[config.mk]
export PLATFORM = ihp-sg13g2
export DESIGN_NAME = seq_detector_param
export DESIGN_NICKNAME = d
export VERILOG_FILES = /design/src/rtl/seq_det_pkg.sv /design/src/rtl/seq_detector_param_tick_gen.sv /design/src/rtl/seq_detector_param.sv
export SDC_FILE = /design/constraint.sdc
export NUM_CORES = 1
export LEC_CHECK = 0
export BUFFER_PORTS_ARGS = -buffer_cell sg13g2_buf_2
export CAP_MARGIN = 30
export CORE_MARGIN = 24
export CORE_UTILIZATION = 38
export CTS_BUF_LIST = sg13g2_buf_8
export DETAILED_ROUTE_END_ITERATION = 16
export PLACE_DENSITY = 0.54
export SLEW_MARGIN = 25
export SYNTH_ARGS = -nofsm -noshare
export SYNTH_HDL_FRONTEND = slang
export SYNTH_SLANG_ARGS = --single-unit
export TNS_END_PERCENT = 50
[constraint.sdc]
create_clock -name clk -period 2.79 [get_ports clk]
set_input_delay 0.558 -clock clk [delete_from_list [all_inputs] [get_ports clk]]
set_output_delay 0.558 -clock clk [all_outputs]
set_load 0.05 [all_outputs]
[src/rtl/seq_det_pkg.sv]
// ============================================================================
// Package : seq_det_pkg
// Brief   : Shared defaults, detection-mode type and fill-width helper.
// Rev     : 1.0 - initial release
// ============================================================================
`default_nettype none

package seq_det_pkg;

    localparam int unsigned SEQ_DET_PAT_LEN_DEF  = 5;
    localparam logic [SEQ_DET_PAT_LEN_DEF-1:0] SEQ_DET_PAT_DEF = 5'b10010;
    localparam int unsigned SEQ_DET_TICK_DIV_DEF = 200_000_000;

    typedef enum logic {
        DET_NON_OVERLAP = 1'b0,
        DET_OVERLAP     = 1'b1
    } det_mode_e;

    // Width needed to count 0..pat_len valid history bits.
    function automatic int unsigned seq_det_fill_w(input int unsigned pat_len);
        return $clog2(pat_len + 1);
    endfunction

endpackage

`default_nettype wire

[src/rtl/seq_detector_param_tick_gen.sv]
// ============================================================================
// Module : tick_gen
// Brief  : Free-running divider producing a one-cycle sample tick every
//          TICK_DIV clocks; first tick ends at the TICK_DIV-th edge.
// Rev    : 1.0 - initial release
// ============================================================================
`default_nettype none

module tick_gen
    import seq_det_pkg::*;
#(
    parameter int unsigned TICK_DIV = SEQ_DET_TICK_DIV_DEF
) (
    input  logic clk,
    input  logic reset,
    output logic tick
);

    generate
        if (TICK_DIV <= 1) begin : g_every_cycle
            logic tick_q;

            // Held high through reset so the very first edge is a sample edge.
            always_ff @(posedge clk or posedge reset) begin
                if (reset) begin
                    tick_q <= 1'b1;
                end else begin
                    tick_q <= 1'b1;
                end
            end

            assign tick = tick_q;
        end else begin : g_divider
            localparam int unsigned C_DW = $clog2(TICK_DIV);
            localparam logic [C_DW-1:0] C_LAST = C_DW'(TICK_DIV - 1);

            logic [C_DW-1:0] div_q;
            logic [C_DW-1:0] div_d;

            always_comb begin
                div_d = div_q + 1'b1;
                if (div_q == C_LAST) begin
                    div_d = '0;
                end
            end

            always_ff @(posedge clk or posedge reset) begin
                if (reset) begin
                    div_q <= '0;
                end else begin
                    div_q <= div_d;
                end
            end

            assign tick = (div_q == C_LAST);
        end
    endgenerate

endmodule

`default_nettype wire

[src/rtl/seq_detector_param.sv]
// ============================================================================
// Module : seq_detector_param
// Brief  : Runtime-loadable serial pattern detector, overlapping or
//          non-overlapping, sampling w on a divided tick.
// Config : define SEQ_DET_COUNT_EN to add the saturating match_count output.
// Rev    : 1.0 - initial release
// ============================================================================
`default_nettype none

module seq_detector_param
    import seq_det_pkg::*;
#(
    parameter int unsigned          PAT_LEN  = SEQ_DET_PAT_LEN_DEF,
    parameter logic [PAT_LEN-1:0]   PAT_INIT = PAT_LEN'(SEQ_DET_PAT_DEF),
    parameter int unsigned          TICK_DIV = SEQ_DET_TICK_DIV_DEF
`ifdef SEQ_DET_COUNT_EN
    ,
    parameter int unsigned          CNT_W    = 8
`endif
) (
    input  logic                                clk,
    input  logic                                reset,
    input  logic                                w,
    input  logic [PAT_LEN-1:0]                  pat_in,
    input  logic                                pat_load,
    input  logic                                overlap,
    output logic                                sample_tick,
    output logic                                w_sampled,
    output logic                                z,
    output logic [seq_det_fill_w(PAT_LEN)-1:0]  fill
`ifdef SEQ_DET_COUNT_EN
    ,
    output logic [CNT_W-1:0]                    match_count
`endif
);

    localparam int unsigned      C_FW   = seq_det_fill_w(PAT_LEN);
    localparam logic [C_FW-1:0]  C_FULL = C_FW'(PAT_LEN);

    logic [PAT_LEN-1:0] hist_q, hist_d;
    logic [PAT_LEN-1:0] pat_q,  pat_d;
    logic [C_FW-1:0]    fill_q, fill_d;
    logic               z_q,    z_d;
    logic               ws_q,   ws_d;
`ifdef SEQ_DET_COUNT_EN
    logic [CNT_W-1:0]   cnt_q,  cnt_d;
`endif

    logic [PAT_LEN-1:0] hist_shift;
    logic [C_FW-1:0]    fill_inc;
    logic               match;
    det_mode_e          mode;

    tick_gen #(
        .TICK_DIV (TICK_DIV)
    ) u_tick_gen (
        .clk   (clk),
        .reset (reset),
        .tick  (sample_tick)
    );

    assign mode       = det_mode_e'(overlap);
    assign hist_shift = {hist_q[PAT_LEN-2:0], w};
    assign fill_inc   = (fill_q == C_FULL) ? C_FULL : fill_q + 1'b1;
    // The fill gate keeps reset-zero history from matching an all-zero pattern.
    assign match      = (fill_inc == C_FULL) && (hist_shift == pat_q);

    always_comb begin
        hist_d = hist_q;
        pat_d  = pat_q;
        fill_d = fill_q;
        z_d    = z_q;
        ws_d   = ws_q;
`ifdef SEQ_DET_COUNT_EN
        cnt_d  = cnt_q;
`endif
        if (sample_tick) begin
            ws_d = w;
        end

        // A load beats a coincident tick: that sample is dropped.
        if (pat_load) begin
            pat_d  = pat_in;
            hist_d = '0;
            fill_d = '0;
            z_d    = 1'b0;
`ifdef SEQ_DET_COUNT_EN
            cnt_d  = '0;
`endif
        end else if (sample_tick) begin
            hist_d = hist_shift;
            z_d    = match;
            fill_d = fill_inc;
            if (match && (mode == DET_NON_OVERLAP)) begin
                fill_d = '0;
            end
`ifdef SEQ_DET_COUNT_EN
            if (match && (cnt_q != {CNT_W{1'b1}})) begin
                cnt_d = cnt_q + 1'b1;
            end
`endif
        end
    end

    always_ff @(posedge clk or posedge reset) begin
        if (reset) begin
            hist_q <= '0;
            pat_q  <= PAT_INIT;
            fill_q <= '0;
            z_q    <= 1'b0;
            ws_q   <= 1'b0;
`ifdef SEQ_DET_COUNT_EN
            cnt_q  <= '0;
`endif
        end else begin
            hist_q <= hist_d;
            pat_q  <= pat_d;
            fill_q <= fill_d;
            z_q    <= z_d;
            ws_q   <= ws_d;
`ifdef SEQ_DET_COUNT_EN
            cnt_q  <= cnt_d;
`endif
        end
    end

    assign z         = z_q;
    assign w_sampled = ws_q;
    assign fill      = fill_q;
`ifdef SEQ_DET_COUNT_EN
    assign match_count = cnt_q;
`endif

endmodule

`default_nettype wire
; ---- After elaboration in Yosys (flattened, before gate mapping)
; Index checks and enable logic that the tools add are counted.
[op_classes]
addsub = 2
n_mul = 0
div_mod_pow = 0
magnitude_cmp = 0
n_eq_ne = 4
n_shift = 0
muxes = 9
n_bitwise = 1
reduce_logical = 3
[ops]
columns = operator, count
row1 = adder 28 x 1 -> 28 bit (second input constant), 1
row2 = equality test 28 bit (second input constant), 1
row3 = 2-to-1 mux 28 bit, 1
row4 = 2-to-1 mux 3 bit, 4
row5 = 2-to-1 mux 4 bit, 2
row6 = equality test 3 bit (second input constant), 2
row7 = equality test 5 bit, 1
row8 = adder 3 x 1 -> 3 bit (second input constant), 1
row9 = logical AND 1 bit, 2
row10 = 2-to-1 mux 1 bit, 2
row11 = nonzero test 2 bit, 1
row12 = inverter 1 bit, 1
[totals]
regBits = 42
latch_bits = 0
ramBits = 0
romBits = 0
inputBits = 10
output_inout_bits = 6
mem_count = 0

; ---- Depth between registers and ports, before layout
; Gate-level depths: netlist of the first run.
[depth]
depth_word = 8
ltp_mapped = 6
ltp_nobuf = 5

; ---- Hierarchy
; A second synthesis of the first run with hierarchy kept.
[unflattened]
hier_cells = 205
area_unflattened_um2 = 3841.1
[by_module_without_submodules]
columns = module, instances, cells_each, area_each_um2, seq_area_each_um2
row1 = tick_gen, 1, 140, 2640.0, 1371.7
row2 = seq_detector_param, 1, 65, 1201.1, 685.8

; ---- Worst setup path after synthesis of the first run
; OpenSTA, ideal clock, no wires.
[synth_timing]
path_kind = reg2out
startpoint = register u_tick_gen.g_divider.div_q[1]
endpoint = output sample_tick
arrival_ps = 1215
slack_ps = 1017
stages_incl_launch_ff = 5
path_cell_list = dfrbpq_1 nand4_1 or2_2 buf_2 nor3_1
[synth_between]
elab_chain_len = 1
[synth_rtl]
columns = element, line_no
row1 = start: declaration, seq_detector_param_tick_gen.sv:37  ; logic [C_DW-1:0] div_q;
row2 = start signal: assignment, seq_detector_param_tick_gen.sv:51  ; div_q <= div_d;
row3 = equality test 28 bit, seq_detector_param_tick_gen.sv:55  ; assign tick = (div_q == C_LAST);
row4 = end: declaration, seq_detector_param.sv:27  ; output logic sample_tick,
; No other way between the ends.

; ---- Worst setup path in the final report of the first run
[layout_timing]
startpoint = register u_tick_gen.g_divider.div_q[0]
endpoint = output sample_tick
; The elaborated chain is that of the path after synthesis.

==> results.md, run 1 <==
* Slew Limit Fails at 0
* Critical Path AT at 1170 ps
* Sequential share of power at 0.655
* N_taps at 0
* Syn avg cell area at 18.18 um^2
* First-pass GRT wire length at 9432 um
* R2R Setup Slk at 1140 ps
* Layout Skew at 2.194 ps
* Yosys top cell area share at 0.5548
* Slew margin rel. at 0.8238
* Clk slew on worst S/H paths at 30 ps
* Pre-CTS setup slack at 1134 ps
* Starting Density at 0.3988
* WL/cell at 23.16 um
* Tightest Hold Check Type: register to register
* Min-Delay Startpoint: u_tick_gen.g_divider.div_q[7]
* Die Y at 146.8 um
* 1st-pass router iterations at 6
* Count of hold-fix buffers inserted at cts at 0
* Final WS setup at 1060 ps
* Tightest Pin Transition at 441.8 ps
* Reg2reg path depth at 5
* PortBufs at 15
* Clock power share at 0.325
* Pwr Density at 303.7 nW/um^2
* Worst-path cell chain: nand4_1 -> or2_2 -> nor3_1 -> buf_2
* Library cells used by synthesis at 26
* Core Area at 9299 um^2
* Critical path's largest stage delay at 240 ps
* Worst VDD drop at 2.223 mV
* Switching share of power at 0.1426
* Max-fanout violation count at 0
* Post-CTS sizing at 0
* Die area at 21,550 um^2
* P_int at 1.067 mW
* Fin crit period at 1731 ps
* Final non-filler cell total at 239
* Xor and xnor area share after synthesis at 0.1213
* WHS Endpoint: u_tick_gen.g_divider.div_q[7]
* CTS tree: done
* Register area share after synthesis at 0.5548
* RSZ-0062 raised after global routing: no
* Dominant cells by area after synthesis: dfrbpq_1, xnor2_1, nand2_1
* Die W at 146.8 um
* Logic pwr share at 0.020
* Synth Flop Type: dfrbpq_1
* 1st-iter DRT viols at 66
* Post-route ant nets at 0
* Total GRT Usage at 0.03861
* CP Class: register to primary output
* Flops & latches, synth at 42
* Cell family with most CP delay: simple AND/OR/NAND/NOR gates
* Share of cells above drive strength 1 at 0.1088
* Switching pwr at 0.1775 mW
* Post-CTS Setup Bufs at 0
* Cell taking the most area after synthesis: dfrbpq_1
* Syn nets at 214
* Post-DP Area at 3854 um^2
* Drt total wl at 5536 um
* Crit path launch type: register
* Drt via density at 6.197
* # setup viols final at 0
* Detailed Place HPWL at 4218 um
* Reg-to-reg critical path startpoint: u_tick_gen.g_divider.div_q[0]
* H-tree depth at 3
* Count leader, synth: dfrbpq_1
* Fmax at 577.9 MHz
* Crit end category: primary output
* Synthesized cell area at 3709 um^2
* Io pins at 16
* Final Hold Fails at 0
* Post-synth top cells: dfrbpq_1, xnor2_1, nand2_1, nor2_1, nand3_1
* Sum of negative setup slack at 0 ps
* Placed insts at 224
* Largest net degree at the start of global routing at 9
* Initial antenna violation count at 0
* Drt drc at 0
* Root buf cell: buf_8
* Max Cap Viol at 0
* Cells after Synth at 204
* Proportion of synthesized area in mux cells at 0.01468
* Main combinational cell family by area after synthesis: simple AND/OR/NAND/NOR gates
* Row cnt at 25
* Via count at 1,481
* Leakage at 343.3 nW
* Total CTS buffers at 9
* Compound-Gate Fraction of Synth Area at 0.02935
* Antenna diodes at 0
* Final net count at 245
* Grt total ovfl at 0
* Longest Clk Path Bufs at 2
* GP Congestion at 0.4678
* Worst r2r dst: fill[1]
* Worst hold stages at 1
* Final Power at 1.245 mW
* Sink Count at 42
* Worst path required time at 2230 ps
* Post-synthesis simple-gate area fraction at 0.2422
* Clock latency on the worst-skew pair at 170 ps
* Worst path slowest cell: or2_2
* Critical path buffers and inverters at 1
* Critical path peak fanout at 8
* Vias in the first global route at 1,571
* Crit share post-route at 0.6203
* Synth warnings at 1
* Run status: complete, no violations
* Post-route cell area at 4099 um^2
* Syn-to-layout area delta at 10.52%
[power groups by stage]
stage	registers, mW	clock network [mW]	logic (mW)
finish	0.815	0.404	0.0254
global route	0.815	0.442	0.0286
CTS	0.815	0.414	0.0257
detailed placement	0.822	0	0.0257
global placement	0.822	0	0.0259
floorplan	0.822	0	0.0155
[registers in the layout, indices dropped and copies added (netlist names)]
| register | count |
|---|---|
| z | 1 |
| fill | 3 |
| pat_q | 5 |
| hist_q | 4 |
| u_tick_gen.g_divider.div_q | 28 |
| w_sampled | 1 |
[worst max-delay path by stage]
stage / start / endpoint / slack (ps) / cells past startpoint
floorplan: u_tick_gen.g_divider.div_q[1] / sample_tick / 1020 / 4
global placement: u_tick_gen.g_divider.div_q[0] / fill[1] / 1220 / 5
detailed placement: u_tick_gen.g_divider.div_q[0] / fill[1] / 1130 / 5
CTS: u_tick_gen.g_divider.div_q[0] / sample_tick / 1040 / 4
global route: u_tick_gen.g_divider.div_q[0] / fill[1] / 900 / 5
finish: u_tick_gen.g_divider.div_q[0] / sample_tick / 1060 / 4
[layout make-up]
type	instances	area, um^2
Fill cell	553	5200
Sequential cell	42	2058
Multi-Input combinational cell	144	1511
Timing Repair Buffer	28	230.4
Clock buffer	9	212.3
Inverter	10	54.43
Clock inverter	6	32.66
[through the flow]
step | hold slack, ps | utilization
floorplan | 260.6 | -
global placement | 272.4 | 0.4144
detailed placement | 277.0 | 0.4144
CTS | 284.9 | 0.4408
global route | 309.8 | 0.4408
finish | 282.5 | 0.4408
[placed cells by master, fill, tap and decap left out, drive strengths merged, types with 9 or more instances in the layout]
master	netlist	routed
nand2	20	20
nor3	12	12
xnor2	24	24
dfrbpq	42	42
nor2	20	20
nand4	11	11
nand3	14	14
a21oi	9	9
buf	8	37
inv	10	16
[routing by layer]
layer   global-route usage  vias to the layer above  routed length, um
Metal5                   0                        -                  0
Metal1                   -                      796                  -
Metal4           0.0004249                        0                 45
Metal3             0.06660                       22               2607
Metal2             0.08987                      663               2883
[kinds of logic (layout without fill, tap and decap cells)]
| kind of cell | Yosys count | in the layout |
|---|---|---|
| AOI/OAI and AO/OA | 12 | 12 |
| xor gates and xnor gates | 31 | 31 |
| buffers and inverters | 18 | 53 |
| DFF | 42 | 42 |
| muxes | 3 | 3 |
| and+or+nand+nor | 98 | 98 |
Power figures use the tool's default switching activity.
==> run 2, diff against run 1 <==
==> constraint.sdc (replaced) <==
create_clock -name clk -period 1.75 [get_ports clk]
set_input_delay 0.35 -clock clk [delete_from_list [all_inputs] [get_ports clk]]
set_output_delay 0.35 -clock clk [all_outputs]
set_load 0.05 [all_outputs]
==> run 2 against run 1 <==
  * Clock power up 60%
  * Register-to-register slack worse by 830 ps
  * Worst hold slack worse by 2.4 ps
  * Largest power group unchanged
  * First-iteration DRC count up 20%
  * Flip-flop and latch count unchanged
  * Critical endpoint unchanged
  * Critical path type unchanged
  * Total power up 60%
  * Die area unchanged
  * Highest routed layer unchanged
==> results.md, run 2 (synthesized netlist as in run 1, its figures left out) <==
* CP Class: register to primary output
* Max reg flops at 28 (unchanged)
* Fin crit period at 1477 ps
* Drt drc at 0 (unchanged)
* Longest Clk Path Bufs at 2 (unchanged)
* Sink Count at 42 (unchanged)
* Tightest Hold Check Type: register to register
* Io pins at 16 (unchanged)
* Critical Path AT at 1130 ps (-40 ps)
* Run status: complete, no violations
* Max Cap Viol at 0 (unchanged)
* CTS tree: done
* Vias in the first global route at 1,582 (+0.70%)
* Final net count at 249 (+1.6%)
* Fill cell count at 571 (+3.3%)
* Die W at 146.8 um (unchanged)
* Post-CTS Setup Bufs at 0 (unchanged)
* Drt total wl at 5649 um (+2.0%)
* Final Util at 0.4457 (+0.004879)
* Antenna diodes at 0 (unchanged)
* Metal4 routed WL at 42 um (-6.7%)
* Reg with most FFs: u_tick_gen.g_divider.div_q
* Share of cells above drive strength 1 at 0.1111 (+0.002325)
* WL/cell at 23.25 um (+0.36%)
* Crit end category: primary output
* Layout Skew at 2.026 ps (-0.1682 ps)
* Starting Density at 0.3988 (unchanged)
* Wl on Metal2 at 3005 um (+4.2%)
* Total GRT Usage at 0.03916 (+0.0005555)
* Final Hold Fails at 0 (unchanged)
* GRT busiest layer: Metal2
* PortBufs at 15 (unchanged)
* Slew margin rel. at 0.8339 (+0.01007)
* Final Power at 1.990 mW (+60%)
* Grt total ovfl at 0 (unchanged)
* Core Area at 9299 um^2 (unchanged)
* Worst Hold Margin at 280.1 ps (-2.399 ps)
* Most frequent cells in the layout: dfrbpq_1, xnor2_1, nor2_1, nand2_1
* Post-CTS sizing at 0 (unchanged)
* RSZ-0062 raised after global routing: no
* Detailed Place HPWL at 4240 um (+0.53%)
* Max-fanout violation count at 0 (unchanged)
* Syn-to-layout area delta at 11.74%
* Initial antenna violation count at 0 (unchanged)
* Placed insts at 228 (+1.8%)
* GP Congestion at 0.4641 (-0.79%)
* Pre-CTS setup slack at 317.3 ps (-816.3 ps)
* Die area at 21,550 um^2 (unchanged)
* Global Route Metal3 Usage at 0.06432 (-0.002280)
* Drt via density at 5.877 (-5.2%)
* 1st-pass router iterations at 4 (-2)
* Largest net degree at the start of global routing at 9 (unchanged)
* 1st-iter DRT viols at 79 (+20%)
* Fmax at 677.0 MHz
* Final WS setup at 272.9 ps (-786.6 ps)
* Critical path peak fanout at 8 (unchanged)
* Total CTS buffers at 9 (unchanged)
* Metal2 Usage GRT at 0.09581 (+0.005949)
* Routed wire length on Metal3 at 2601 um (-0.23%)
* Die Y at 146.8 um (unchanged)
* Commonest non-fill, non-tap cell in the layout: dfrbpq_1
* Final non-filler cell total at 243 (+1.7%)
* Root buf cell: buf_8
* Clk slew on worst S/H paths at 30 ps (about the same)
* Post-route cell area at 4144 um^2 (+1.1%)
* Post-route ant nets at 0 (unchanged)
* Post-DP Area at 3899 um^2 (+1.2%)
* Clock latency on the worst-skew pair at 170 ps (about the same)
* Crit share post-route at 0.8441
* Slew Limit Fails at 0 (unchanged)
* Via count at 1,428 (-3.6%)
* Count of hold-fix buffers inserted at cts at 0 (unchanged)
* # setup viols final at 0 (unchanged)
* Metal4 Track Usage GR at 0 (-0.0004249)
* Crit path launch type: register
* Leakage at 336.8 nW (-1.9%)
* Worst VDD drop at 3.024 mV (+36%)
* Row cnt at 25 (unchanged)
* First-pass GRT wire length at 9518 um (+0.91%)
* Tightest Pin Transition at 416.6 ps (-25.25 ps)
* Pwr Density at 480.3 nW/um^2 (+58%)
* H-tree depth at 3 (unchanged)
* R2R Setup Slk at 310 ps (-830 ps)
* Sum of negative setup slack at 0 ps (unchanged)
* Biggest regs: u_tick_gen.g_divider.div_q: 28 flops, pat_q: 5 flops, hist_q: 4 flops
* Worst path required time at 1400 ps (-830 ps)
* N_taps at 0 (unchanged)
[run 2: changes by cell type in the layout (fill, tap and decap cells not counted)]
cell,delta
buf_1,+3
buf_8,+1
[run 2: final cells by class]
| cell class | count | area, um^2 | area share |
|---|---|---|---|
| multi-input cells | 144 | 1511 | 0.3647 |
| clock inverters | 6 | 32.66 | 0.007881 |
| clock buffers | 9 | 212.3 | 0.05123 |
| flip-flops and latches | 42 | 2058 | 0.4965 |
| inverters | 10 | 54.43 | 0.01313 |
| repair buffers | 32 | 275.8 | 0.06655 |
[run 2: final timing paths]
kind	cells past startpoint	start	to
setup / recovery	5	u_tick_gen.g_divider.div_q[20]	sample_tick
hold / removal	1	u_tick_gen.g_divider.div_q[7]	u_tick_gen.g_divider.div_q[7]
setup reg to reg	6	u_tick_gen.g_divider.div_q[1]	z
hold reg to reg	1	u_tick_gen.g_divider.div_q[7]	u_tick_gen.g_divider.div_q[7]
max in group asynchronous	4	reset	u_tick_gen.g_divider.div_q[15]
min in group asynchronous	2	reset	pat_q[0]
[run 2: where the power goes]
part / internal (mW) / switching [mW]
Sequential: 1.29 / 0.00442
Combinational: 0.0199 / 0.0230
Clock: 0.388 / 0.259
[run 2: critical path, cell delays in order (launching register included)]
cell	delay [ps]
dfrbpq_1	240
nor2_1	140
and4_1	230
nand2_1	70
nor3_1	100
buf_2	180
[run 2: layer usage]
| layer | vias up | share of wire |
|---|---|---|
| Metal5 | - | 0 |
| Metal3 | 8 | 0.46 |
| Metal2 | 616 | 0.53 |
| Metal1 | 804 | - |
| Metal4 | 0 | 0.0074 |
==> run 3, diff against run 2 <==
==> constraint.sdc (replaced) <==
create_clock -name clk -period 1.49 [get_ports clk]
set_input_delay 0.298 -clock clk [delete_from_list [all_inputs] [get_ports clk]]
set_output_delay 0.298 -clock clk [all_outputs]
set_load 0.05 [all_outputs]
==> run 3 against run 2 <==
  * Non-clock buffer count rose by 3
  * Total power increased by 17%
  * Final area is 1.4% higher
  * Critical path type unchanged
  * Cell count is 1.2% higher
  * Clock power increased by 15%
==> results.md, run 3 (synthesized netlist as in run 1, its figures left out) <==
* Clk slew on worst S/H paths at 30 ps (about the same)
* WHS Endpoint: pat_q[4]
* Largest net degree at the start of global routing at 9 (unchanged)
* Die area at 21,550 um^2 (unchanged)
* Drt total wl at 5533 um (-2.1%)
* N_taps at 0 (unchanged)
* Antenna diodes at 0 (unchanged)
* Share of cells above drive strength 1 at 0.1301 (+0.01897)
* Syn-to-layout area delta at 13.26%
* Post-route cell area at 4200 um^2 (+1.4%)
* Critical Path AT at 1090 ps (-40 ps)
* Final WS setup at 105.3 ps (-167.6 ps)
* Fin crit period at 1385 ps
* Worst-path cell chain: and2_2 -> and4_1 -> nand2_1 -> nor3_2 -> buf_4
* Pre-CTS setup slack at 126.9 ps (-190.5 ps)
* Slew margin rel. at 0.8828 (+0.04893)
* Sink Count at 42 (unchanged)
* Reg with most FFs: u_tick_gen.g_divider.div_q
* CP Class: register to primary output
* # setup viols final at 0 (unchanged)
* Max reg flops at 28 (unchanged)
* Die Y at 146.8 um (unchanged)
* 1st-iter DRT viols at 90 (+14%)
* Sum of negative setup slack at 0 ps (unchanged)
* WL/cell at 22.49 um (-3.2%)
* Reg-to-reg critical path startpoint: u_tick_gen.g_divider.div_q[1]
* Total GRT Usage at 0.03782 (-0.001343)
* CTS tree: done
* Critical path peak fanout at 4 (-4)
* Row cnt at 25 (unchanged)
* Worst r2r dst: u_tick_gen.g_divider.div_q[25]
* Slew Limit Fails at 0 (unchanged)
* Grt total ovfl at 0 (unchanged)
* Crit share post-route at 0.9293
* Biggest regs: u_tick_gen.g_divider.div_q: 28 flops, pat_q: 5 flops, hist_q: 4 flops
* Final Power at 2.320 mW (+17%)
* Die W at 146.8 um (unchanged)
* PortBufs at 15 (unchanged)
* Clock latency on the worst-skew pair at 170 ps (about the same)
* Crit path launch type: register
* Final Util at 0.4517 (+0.006048)
* Max Cap Viol at 0 (unchanged)
* Final Hold Fails at 0 (unchanged)
* Worst Hold Margin at 264.2 ps (-15.92 ps)
* Most frequent cells in the layout: dfrbpq_1, xnor2_1, nor2_1, nand2_1
* Final net count at 252 (+1.2%)
* Metal2 Usage GRT at 0.09008 (-0.005736)
* Via count at 1,463 (+2.5%)
* Worst path slowest cell: dfrbpq_1
* RSZ-0062 raised after global routing: no
* 1st-pass router iterations at 4 (unchanged)
* GP Congestion at 0.4622 (-0.41%)
* Pwr Density at 552.4 nW/um^2 (+15%)
* Commonest non-fill, non-tap cell in the layout: dfrbpq_1
* GRT busiest layer: Metal2
* Reg2reg path depth at 8 (+2)
* Tightest Hold Check Type: input port to register
* Detailed Place HPWL at 4105 um (-3.2%)
* Metal4 Track Usage GR at 0 (unchanged)
* R2R Setup Slk at 160 ps (-150 ps)
* Global Route Metal3 Usage at 0.06400 (-0.0003257)
* Fill cell count at 563 (-1.4%)
* Root buf cell: buf_8
* Worst VDD drop at 2.771 mV (-8.4%)
* Io pins at 16 (unchanged)
* Drt via density at 5.947 (+1.2%)
* Post-route ant nets at 0 (unchanged)
* Min-Delay Startpoint: pat_in[4]
* Cell family with most CP delay: simple AND/OR/NAND/NOR gates
* Drt drc at 0 (unchanged)
* Count of hold-fix buffers inserted at cts at 0 (unchanged)
* Layout Skew at 2.041 ps (+0.01487 ps)
* H-tree depth at 3 (unchanged)
* Initial antenna violation count at 0 (unchanged)
* Crit end category: primary output
* Tightest Pin Transition at 293.9 ps (-122.7 ps)
* Run status: complete, no violations
* Longest Clk Path Bufs at 2 (unchanged)
* Critical path buffers and inverters at 1 (unchanged)
* Vias in the first global route at 1,555 (-1.7%)
* First-pass GRT wire length at 9223 um (-3.1%)
* Core Area at 9299 um^2 (unchanged)
* Worst hold stages at 2 (+1)
* Starting Density at 0.3988 (unchanged)
* Total CTS buffers at 9 (unchanged)
* Fmax at 722.2 MHz
* Final non-filler cell total at 246 (+1.2%)
* Critical path's largest stage delay at 220 ps (-20 ps)
* Max-fanout violation count at 0 (unchanged)
* Placed insts at 226 (-0.88%)
* Post-DP Area at 3912 um^2 (+0.33%)
* Leakage at 336.3 nW (-0.15%)
* Worst path required time at 1190 ps (-210 ps)
## run 3: what timing repair did
action / 4_1_cts / 5_1_grt
endpoints found under the setup margin: 1 / 4
setup buffers: 1 / 4
gates resized for setup: 0 / 2
pin swaps: 0 / 1
## run 3: routing by layer
metal | vias up | routed length (um) | part of all wire
Metal3 | 6 | 2614 | 0.47
Metal4 | 0 | 21 | 0.0038
Metal5 | - | 0 | 0
Metal1 | 807 | - | -
Metal2 | 650 | 2897 | 0.52
## run 3: worst max-delay path by stage
stage | from | to | slack, ps | cells after the start
2_1_floorplan | u_tick_gen.g_divider.div_q[1] | sample_tick | 190 | 4
3_3_place_gp | u_tick_gen.g_divider.div_q[0] | u_tick_gen.g_divider.div_q[13] | 210 | 6
3_5_place_dp | u_tick_gen.g_divider.div_q[0] | fill[2] | 130 | 5
4_1_cts | u_tick_gen.g_divider.div_q[4] | sample_tick | 70 | 4
5_1_grt | u_tick_gen.g_divider.div_q[20] | sample_tick | 20 | 5
6_report | u_tick_gen.g_divider.div_q[16] | sample_tick | 110 | 5
## run 3: power breakdown
part / total (mW) / switching [mW] / internal [mW]
Clock: 0.745 / 0.289 / 0.455
Combinational: 0.0488 / 0.0259 / 0.0229
Sequential: 1.53 / 0.00516 / 1.52
## run 3: cell type report
class                           instances  area [um^2]  share of cell area
Sequential cell                        42         2058              0.4898
Multi-Input combinational cell        144         1520              0.3620
Timing Repair Buffer                   35        323.0             0.07689
Clock buffer                            9        212.3             0.05054
Inverter                               10        54.43             0.01296
Clock inverter                          6        32.66            0.007775
